==> src/rtl/wish_pack_core_pkg.sv <==
// Shared types and lane-order helpers for the Wishbone width packer.
package wish_pack_core_pkg;

    typedef enum logic {
        ST_FILL = 1'b0,
        ST_OUT  = 1'b1
    } state_t;

    function automatic int first_lane(input int little_endian, input int num_pack);
        return (little_endian != 0) ? 0 : num_pack - 1;
    endfunction

    function automatic int last_lane(input int little_endian, input int num_pack);
        return (little_endian != 0) ? num_pack - 1 : 0;
    endfunction

endpackage

==> src/rtl/wish_pack_core_if.sv <==
// Narrow source stream plus wide destination word, as seen by the packer.
interface wish_pack_core_if #(
    parameter int DATA_WIDTH = 8,
    parameter int NUM_PACK   = 4,
    parameter int TGC_WIDTH  = 2
);
    logic                           s_stb_i;
    logic                           s_cyc_i;
    logic                           s_ack_o;
    logic                           s_stall_o;
    logic [DATA_WIDTH-1:0]          s_dat_i;
    logic [TGC_WIDTH-1:0]           s_tgc_i;
    logic                           d_stb_o;
    logic                           d_cyc_o;
    logic                           d_ack_i;
    logic [DATA_WIDTH*NUM_PACK-1:0] d_dat_o;
    logic [TGC_WIDTH-1:0]           d_tgc_o;

    // Packer side: consumes the narrow beats, produces the wide word.
    modport slave (
        input  s_stb_i, s_cyc_i, s_dat_i, s_tgc_i, d_ack_i,
        output s_ack_o, s_stall_o, d_stb_o, d_cyc_o, d_dat_o, d_tgc_o
    );

    // Environment side: narrow master and wide consumer.
    modport master (
        output s_stb_i, s_cyc_i, s_dat_i, s_tgc_i, d_ack_i,
        input  s_ack_o, s_stall_o, d_stb_o, d_cyc_o, d_dat_o, d_tgc_o
    );
endinterface

==> src/rtl/wish_pack_core.sv <==
// Packs NUM_PACK narrow Wishbone beats into one wide word and ORs their cycle tags.
//
// state   | meaning
// --------+---------------------------------------------------------------
// ST_FILL | collecting beats into lanes; source may be acked
// ST_OUT  | packed word presented on d_*; source stalled until d_ack_i
module wish_pack_core
    import wish_pack_core_pkg::*;
#(
    parameter int DATA_WIDTH    = 8,
    parameter int NUM_PACK      = 4,
    parameter int TGC_WIDTH     = 2,
    parameter int LITTLE_ENDIAN = 1
) (
    input  logic            clk_i,
    input  logic            rst_i,
    wish_pack_core_if.slave bus
);

    localparam int IDX_W = $clog2(NUM_PACK) + 1;
    localparam logic [IDX_W-1:0] START_IDX = IDX_W'(first_lane(LITTLE_ENDIAN, NUM_PACK));
    localparam logic [IDX_W-1:0] LAST_IDX  = IDX_W'(last_lane(LITTLE_ENDIAN, NUM_PACK));

    state_t                         state_q, state_d;
    logic [IDX_W-1:0]               idx_q, idx_d;
    logic [DATA_WIDTH*NUM_PACK-1:0] dat_q;
    logic [TGC_WIDTH-1:0]           tgc_q;
    logic                           stall;
    logic                           accept;

    assign stall         = rst_i | (state_q == ST_OUT);
    assign accept        = bus.s_stb_i & bus.s_cyc_i & ~stall;
    assign bus.s_stall_o = stall;
    assign bus.s_ack_o   = accept;
    assign bus.d_stb_o   = (state_q == ST_OUT);
    assign bus.d_cyc_o   = (state_q == ST_OUT);
    assign bus.d_dat_o   = dat_q;
    assign bus.d_tgc_o   = tgc_q;

    always_comb begin
        state_d = state_q;
        idx_d   = idx_q;
        case (state_q)
            ST_FILL: begin
                if (accept) begin
                    if (idx_q == LAST_IDX) begin
                        idx_d   = START_IDX;
                        state_d = ST_OUT;
                    end else if (LITTLE_ENDIAN != 0) begin
                        idx_d = idx_q + IDX_W'(1);
                    end else begin
                        idx_d = idx_q - IDX_W'(1);
                    end
                end
            end
            ST_OUT: begin
                if (bus.d_ack_i) begin
                    state_d = ST_FILL;
                end
            end
            default: state_d = ST_FILL;
        endcase
    end

    // Lanes are never cleared between packets; only reset zeroes them.
    always_ff @(posedge clk_i) begin
        if (rst_i) begin
            state_q <= ST_FILL;
            idx_q   <= START_IDX;
            dat_q   <= '0;
            tgc_q   <= '0;
        end else begin
            state_q <= state_d;
            idx_q   <= idx_d;
            if (accept) begin
                for (int i = 0; i < NUM_PACK; i++) begin
                    if (idx_q == IDX_W'(i)) begin
                        dat_q[i*DATA_WIDTH +: DATA_WIDTH] <= bus.s_dat_i;
                    end
                end
                tgc_q <= (idx_q == START_IDX) ? bus.s_tgc_i : (tgc_q | bus.s_tgc_i);
            end
        end
    end

endmodule

==> src/flat_wrapper.sv <==
// flat-port wrapper written by rule: the top's interface ports become plain ports
module wish_pack_core_flat import wish_pack_core_pkg::*;
#(
    parameter int DATA_WIDTH    = 8,
    parameter int NUM_PACK      = 4,
    parameter int TGC_WIDTH     = 2,
    parameter int LITTLE_ENDIAN = 1
)
  (clk_i, rst_i, bus_s_stb_i, bus_s_cyc_i, bus_s_dat_i, bus_s_tgc_i, bus_d_ack_i, bus_s_ack_o, bus_s_stall_o, bus_d_stb_o, bus_d_cyc_o, bus_d_dat_o, bus_d_tgc_o);
  wish_pack_core_if #(.DATA_WIDTH(DATA_WIDTH), .NUM_PACK(NUM_PACK), .TGC_WIDTH(TGC_WIDTH)) bus_i ();
  input  logic clk_i;
  input  logic rst_i;
  input wire logic [$bits(bus_i.s_stb_i)-1:0] bus_s_stb_i;
  input wire logic [$bits(bus_i.s_cyc_i)-1:0] bus_s_cyc_i;
  input wire logic [$bits(bus_i.s_dat_i)-1:0] bus_s_dat_i;
  input wire logic [$bits(bus_i.s_tgc_i)-1:0] bus_s_tgc_i;
  input wire logic [$bits(bus_i.d_ack_i)-1:0] bus_d_ack_i;
  output wire logic [$bits(bus_i.s_ack_o)-1:0] bus_s_ack_o;
  output wire logic [$bits(bus_i.s_stall_o)-1:0] bus_s_stall_o;
  output wire logic [$bits(bus_i.d_stb_o)-1:0] bus_d_stb_o;
  output wire logic [$bits(bus_i.d_cyc_o)-1:0] bus_d_cyc_o;
  output wire logic [$bits(bus_i.d_dat_o)-1:0] bus_d_dat_o;
  output wire logic [$bits(bus_i.d_tgc_o)-1:0] bus_d_tgc_o;
  assign bus_i.s_stb_i = bus_s_stb_i;
  assign bus_i.s_cyc_i = bus_s_cyc_i;
  assign bus_i.s_dat_i = bus_s_dat_i;
  assign bus_i.s_tgc_i = bus_s_tgc_i;
  assign bus_i.d_ack_i = bus_d_ack_i;
  assign bus_s_ack_o = bus_i.s_ack_o;
  assign bus_s_stall_o = bus_i.s_stall_o;
  assign bus_d_stb_o = bus_i.d_stb_o;
  assign bus_d_cyc_o = bus_i.d_cyc_o;
  assign bus_d_dat_o = bus_i.d_dat_o;
  assign bus_d_tgc_o = bus_i.d_tgc_o;
  wish_pack_core #(.DATA_WIDTH(DATA_WIDTH), .NUM_PACK(NUM_PACK), .TGC_WIDTH(TGC_WIDTH), .LITTLE_ENDIAN(LITTLE_ENDIAN)) u_core (.clk_i(clk_i), .rst_i(rst_i), .bus(bus_i));
endmodule
==> config.mk <==
export PLATFORM = ihp-sg13g2
export DESIGN_NAME = wish_pack_core_flat
export DESIGN_NICKNAME = d
export VERILOG_FILES = /design/src/rtl/wish_pack_core_pkg.sv /design/src/rtl/wish_pack_core_if.sv /design/src/rtl/wish_pack_core.sv /design/src/flat_wrapper.sv
export SDC_FILE = /design/constraint.sdc
export NUM_CORES = 1
export LEC_CHECK = 0
export BUFFER_PORTS_ARGS = -buffer_cell sg13g2_buf_4
export CORE_UTILIZATION = 56
export DETAILED_ROUTE_END_ITERATION = 8
export PLACE_DENSITY = 0.86
export SLEW_MARGIN = 20
export SYNTH_ARGS = -nofsm -noshare
export SYNTH_HDL_FRONTEND = slang
export SYNTH_SLANG_ARGS = --single-unit
==> constraint.sdc <==
create_clock -name clk_i -period 1.55 [get_ports clk_i]
set_input_delay 0.155 -clock clk_i [delete_from_list [all_inputs] [get_ports clk_i]]
set_output_delay 0.155 -clock clk_i [all_outputs]
set_load 0.01 [all_outputs]
==> metrics.csv, run 1 <==
stage,metric,value,unit
route,drc,0,
floorplanning,dieArea,12300,sq um
pwr,seq_power_share,71.2,%
route,first_iter_violations,87,
floorplanning,rows,19,
setup_path,path_depth,5,
pwr,power_density,441,nW/um^2
yosys,yosys_warnings,1,
clock_tree,cts_tree,built,
place,gp_congestion,0.498,
layout,nFillCells,214,
layout,final_nets,265,
pwr,p_sw,0.280,mW
floorplanning,die_w,111,um
sta,hold_slack,0.106,ns
clock_tree,insertion_delay,0.22,ns
global_routing,grt_first_pass_wirelength,9570,um
sta,skew,0.00435,ns
setup_path,ff2ff_path_depth,5,
place,dpl.hpwl,4790,um
yosys,synth.avg_cell_area,21.5,sq um
sta,tightest_slew,0.295,ns
pwr,pwr-share-comb,5.9,%
place,port_buffers,52,
global_routing,antenna_found_initial,0,
global_routing,grt_max_degree,9,
setup_path,crit_chain,nor2_2 -> buf_1 -> nand3_1 -> buf_1 -> mux2_1,
setup_path,crit_fanout,8,
layout,multi_input_area,1180,sq um
global_routing,grt_util_all_layers,7.28,%
sta,rsz0062_at_grt,no,
global_routing,use_metal4,0.314,%
sta,slew_headroom,88.2,%
setup_path,reg2reg_slack,0.38,ns
place,dp.cells,239,
setup_path,cp_common_cell,buf_1,
setup_path,timing.rr.end,u_core.bus.d_dat_o[0],
setup_path,worst-path-buf-inv,2,
sta,setup_viol,0,
yosys,synth_area,3210,sq um
pwr,p_int,1.62,mW
sta,final_period_minus_worst_setup_slack,1.17,ns
setup_path,required,1.65,ns
setup_path,timing.rr.start,u_core.bus.d_cyc_o,
route,vias,1287,
layout,num_antenna_cells,0,
sta,drv_fanout,0,
global_routing,use_metal3,9.83,%
clock_tree,clk_pin_slew,0.04,ns
layout,stdcell_count,250,
sta,fin_crit_sh,75.3,%
floorplanning,core_area,5410,sq um
floorplanning,start_util,59.3,%
route,via_per_inst,5.15,
layout,seq_area,1860,sq um
yosys,syn_inst,149,
pwr,vdd_drop_max,0.00208,V
setup_path,slowest_stage,buf_1,
global_routing,top_usage_layer,Metal2,
clock_tree,postCtsSetupRepairBufs,0,
setup_path,slowest_delay,0.25,ns
pwr,p_clk_share,22.9,%
sta,hold_viol,0,
hold_path,worstHoldPathType,input port to flop,
yosys,yosys.cell_types.count,21,
clock_tree,clkSinkCount,38,
global_routing,metal2_usage,20.4,%
setup_path,cp-end-kind,flop,
pwr,netSwitchingFraction,14.7,%
setup_path,crit_end,u_core.bus.d_dat_o[0],
layout,area_growth,34.5,%
setup_path,cp_data_arrival_time,1.27,ns
pwr,leakage,102,nW
setup_path,critPathKind,flop to flop,
route,ant_nets,0,
global_routing,overflow,0,
global_routing,grt_pass1_vias,1384,
floorplanning,n_tap_cell,0,
route,wire_per_inst,24.0,um
sta,max_freq,856,MHz
setup_path,cp-startpoint,u_core.bus.d_cyc_o,
setup_path,cpLargestDelayFamily,buffers and inverters,
clock_tree,cts_root_buf,buf_4,
route,routed_wl,6010,um
route,dr.pass1.iters,4,
floorplanning,die-height,111,um
floorplanning,ios,53,
layout,drive_gt1_share,24.8,%
run_status,outcome,"finished, final reports clean",
clock_tree,hold_buffers,0,
yosys,yosysSeqAreaShare,58.0,%
sta,slew_violations,0,
clock_tree,cts_buffers,9,
sta,fin_setup_tns,0,ns
clock_tree,htree_levels,3,
clock_tree,clock_path_buffers,2,
job,cap_violations,0,
setup_path,start_kind,flop,
yosys,synth-seq-cells,38,
clock_tree,cts_resized,0,
registers in the layout, indices dropped and copies added (netlist names):
signal and flops:
u_core.bus.d_dat_o 32, u_core.bus.d_tgc_o 2, u_core.bus.d_cyc_o 1, u_core.idx_q 3
worst reg2reg max path, stage by stage (launching register included):
cell	delay [ns]
dfrbpq_1	0.22
nor2_2	0.10
buf_1	0.18
nand3_1	0.12
buf_1	0.25
mux2_1	0.19
cell usage in the layout, fill, tap and decap left out, types with 2 or more instances in the layout:
| master | count |
|---|---|
| buf_4 | 61 |
| nand3_1 | 4 |
| nor2_1 | 3 |
| nand2b_1 | 3 |
| nand4_1 | 4 |
| a21oi_1 | 2 |
| dfrbpq_1 | 38 |
| o21ai_1 | 3 |
| inv_1 | 4 |
| and2_1 | 2 |
| tiehi | 38 |
| buf_1 | 13 |
| mux2_1 | 33 |
| nor2b_1 | 37 |
layer usage:
layer | vias up | wire (um)
Metal1 | 692 | -
Metal2 | 568 | 3490
Metal3 | 27 | 2360
Metal4 | 0 | 159
Metal5 | - | 0
synthesized netlist by cell type, drive strengths merged:
cell type  count  area [sq um]
nor3           1          9.07
nor2b         37           336
nand4          4          43.5
inv            2          10.9
a21oi          2          18.1
o21ai          3          27.2
nand2          1          7.26
nand2b         3          27.2
tiehi          1          7.26
and2           2          18.1
buf           12           151
nand3b         1          12.7
mux2          33           599
and3           1          12.7
dfrbpq        38          1860
nand3          4          36.3
nor2           4          32.7
power groups by stage:
stage | registers [mW] | logic, mW | clock network, mW
after detailed placement | 1.37 | 0.110 | 0
after global routing | 1.35 | 0.123 | 0.492
final | 1.35 | 0.112 | 0.436
after global placement | 1.37 | 0.108 | 0
after floorplan | 1.37 | 0.0575 | 0
after CTS | 1.35 | 0.111 | 0.444
area by class of cell:
| cell class | count | share of cell area, % |
|---|---|---|
| sequential | 38 | 43.1 |
| multi-input combinational | 96 | 27.3 |
| timing repair buffer | 65 | 19.7 |
| tie | 38 | 6.39 |
| clock buffer | 9 | 3.03 |
| clock inverter | 2 | 0.252 |
| inverter | 2 | 0.252 |
stage by stage:
step	power [mW]	worst slack (ns)	util, %	area [sq um]
floorplan	1.43	0.704	-	3480
global placement	1.48	0.446	77.2	4180
detailed placement	1.48	0.373	77.2	4180
CTS	1.91	0.383	79.8	4320
global route	1.97	0.304	79.8	4320
finish	1.90	0.382	79.8	4320
worst min path at each step:
stage | start | to | slack [ns] | cells after the start
floorplan | bus_s_tgc_i[0] | u_core.bus.d_tgc_o[0] | 0.25 | 2
global placement | u_core.bus.d_tgc_o[0] | u_core.bus.d_tgc_o[0] | 0.30 | 2
detailed placement | u_core.bus.d_tgc_o[0] | u_core.bus.d_tgc_o[0] | 0.30 | 2
CTS | bus_s_tgc_i[0] | u_core.bus.d_tgc_o[0] | 0.1 | 3
global route | bus_s_tgc_i[1] | u_core.bus.d_tgc_o[1] | 0.09 | 3
finish | bus_s_tgc_i[0] | u_core.bus.d_tgc_o[0] | 0.11 | 3
logic make-up after synthesis:
group,after synthesis,share of synthesized area [%]
flip-flops,38,58.0
other,1,0.226
AO/OA/AOI/OAI,5,1.41
multiplexers,33,18.7
buffers and inverters,14,5.03
AND/OR/NAND/NOR,58,16.7
No activity file was read; power rests on OpenSTA's default activity.
==> run 2, diff against run 1 <==
CORE_UTILIZATION = 52   (was 56)
PLACE_DENSITY = 0.81   (was 0.86)
clock period = 1.2 ns   (was 1.55 ns; I/O delays follow)
==> run 2 against run 1 <==
Clock skew is 0.00096 ns higher. Total power is 29% higher. Worst hold slack worse by 0.036 ns. Worst setup slack worse by 0.32 ns. Die area is 5.2% higher. Flip-flop and latch count stayed put. Via count is 3.4% higher. Register-to-register slack worse by 0.24 ns. Largest cell class unchanged. Clock-buffer cell count stayed put. Final cell count is 1.2% higher. Combinational power is 34% higher. Sequential share of layout area is 0.25 points lower.
==> metrics.csv, run 2 (synthesis results as in run 1) <==
stage,metric,value,unit,change
run_status,outcome,"finished, final reports clean",,
sta,hold_viol,0,,unchanged
layout,final_cell_mix,"61 x buf_4, 38 x dfrbpq_1, 38 x tiehi, 37 x nor2b_1, 33 x mux2_1",,
pwr,power_density,566,nW/um^2,+28%
floorplanning,ios,53,,unchanged
clock_tree,clkSinkCount,38,,unchanged
clock_tree,cts_root_buf,buf_4,,
setup_path,slowest_delay,0.23,ns,-0.02 ns
floorplanning,die_w,114,um,+2.6%
sta,max_freq,882,MHz,
setup_path,slowest_stage,dfrbpq_1,,
setup_path,worst-path-buf-inv,3,,+1
sta,slew_headroom,89.5,%,+1.3 points
global_routing,grt_util_all_layers,7.04,%,-0.24 points
global_routing,overflow,0,,unchanged
setup_path,cpLargestDelayFamily,buffers and inverters,,
clock_tree,cts_buffers,9,,unchanged
route,routed_wl,6240,um,+3.9%
setup_path,required,1.08,ns,-0.57 ns
global_routing,antenna_found_initial,0,,unchanged
hold_path,worstHoldPathType,input port to flop,,
route,drc,0,,unchanged
layout,nFillCells,262,,+22%
route,via_per_inst,5.26,,+2.2%
floorplanning,dieArea,12900,sq um,+5.2%
route,first_iter_violations,64,,-26%
setup_path,crit_chain,nor2_2 -> buf_2 -> inv_1 -> nor2_1 -> buf_4,,
place,port_buffers,52,,unchanged
sta,drv_fanout,0,,unchanged
place,place_ws,0.166,ns,-0.207 ns
layout,fin_area,4340,sq um,+0.59%
global_routing,grt_first_pass_wirelength,9540,um,-0.29%
sta,fin_crit_sh,94.5,%,
place,dpl.hpwl,5000,um,+4.3%
floorplanning,core_area,5910,sq um,+9.3%
layout,largest_register_ffs,32,,unchanged
floorplanning,start_util,54.3,%,-5.0 points
sta,fin_ws,0.0664,ns,-0.316 ns
sta,final_period_minus_worst_setup_slack,1.13,ns,
setup_path,crit_fanout,7,,-1
global_routing,grt_pass1_vias,1445,,+4.4%
clock_tree,clock_path_buffers,2,,unchanged
layout,num_antenna_cells,0,,unchanged
setup_path,reg2reg_slack,0.14,ns,-0.24 ns
layout,seq_area,1860,sq um,unchanged
clock_tree,cts_tree,built,,
sta,slew_violations,0,,unchanged
sta,tightest_slew,0.263,ns,-0.0318 ns
route,wire_per_inst,24.7,um,+2.6%
place,gp_congestion,0.504,,+1.3%
floorplanning,die-height,114,um,+2.6%
clock_tree,htree_levels,3,,unchanged
pwr,leakage,129,nW,+27%
pwr,vdd_drop_max,0.00724,V,+250%
global_routing,grt_max_degree,9,,unchanged
layout,layout_commonest_cell,buf_4,,
place,placedInstanceArea,4180,sq um,about the same
setup_path,critPathKind,flop to primary output,,
route,ant_nets,0,,unchanged
job,cap_violations,0,,unchanged
route,dr.pass1.iters,4,,unchanged
layout,area_growth,35.3,%,
sta,skew,0.00531,ns,+0.000959 ns
floorplanning,n_tap_cell,0,,unchanged
layout,multi_input_area,1180,sq um,unchanged
clock_tree,clk_pin_slew,0.04,ns,about the same
layout,final_nets,268,,+1.1%
floorplanning,rows,20,,+1
setup_path,start_kind,flop,,
setup_path,cp_data_arrival_time,1.01,ns,-0.26 ns
sta,hold_slack,0.0698,ns,-0.0360 ns
route,vias,1331,,+3.4%
setup_path,cp-end-kind,primary output,,
sta,setup_viol,0,,unchanged
clock_tree,insertion_delay,0.22,ns,about the same
layout,drive_gt1_share,25.3,%,+0.50 points
[run 2: worst paths after layout]
kind,endpoint,cells past startpoint,from
setup reg to reg,u_core.bus.d_dat_o[13],5,u_core.bus.d_cyc_o
hold reg to reg,u_core.bus.d_tgc_o[1],2,u_core.bus.d_tgc_o[1]
setup / recovery,bus_s_ack_o,5,u_core.bus.d_cyc_o
hold / removal,u_core.bus.d_tgc_o[1],3,bus_s_tgc_i[1]
[run 2: timing repair]
item / in CTS / in global routing
gates resized for setup: 0 / 1
hold buffers: 0 / 0
setup buffers: 0 / 3
setup endpoints to repair: 0 / 1
[run 2: area by class of cell]
class                   count  area share (%)
clock inverters             2           0.251
inverters                   2           0.251
multi-input cells          96            27.2
repair buffers             68            20.1
flip-flops and latches     38            42.9
clock buffers               9            3.01
tie cells                  38            6.35
[run 2: per-stage QoR]
stage	util, %	instances	power [mW]	setup TNS (ns)
3_5_place_dp	70.6	239	1.91	0
6_report	73.4	253	2.46	0
2_1_floorplan	-	186	1.85	0
5_1_grt	73.4	253	2.53	-0.0357
4_1_cts	73.0	250	2.47	0
3_3_place_gp	70.6	239	1.91	0
[run 2: tightest hold or removal path, stage by stage]
cell	delay, ns
buf_4	0.06
nand3_1	0.03
o21ai_1	0.04
[run 2: power by group]
part | internal [mW] | switching (mW)
logic | 0.0775 | 0.0721
registers | 1.74 | 0.00900
clock network | 0.279 | 0.281
total | 2.10 | 0.362
[run 2: routing by layer]
layer | routed length [um] | part of all wire (%) | global-route usage [%] | up-vias
Metal5 | 6 | 0.096 | 0 | -
Metal4 | 217 | 3.5 | 0.750 | 2
Metal3 | 2570 | 41 | 10.4 | 33
Metal2 | 3440 | 55 | 18.0 | 599
Metal1 | - | - | - | 697
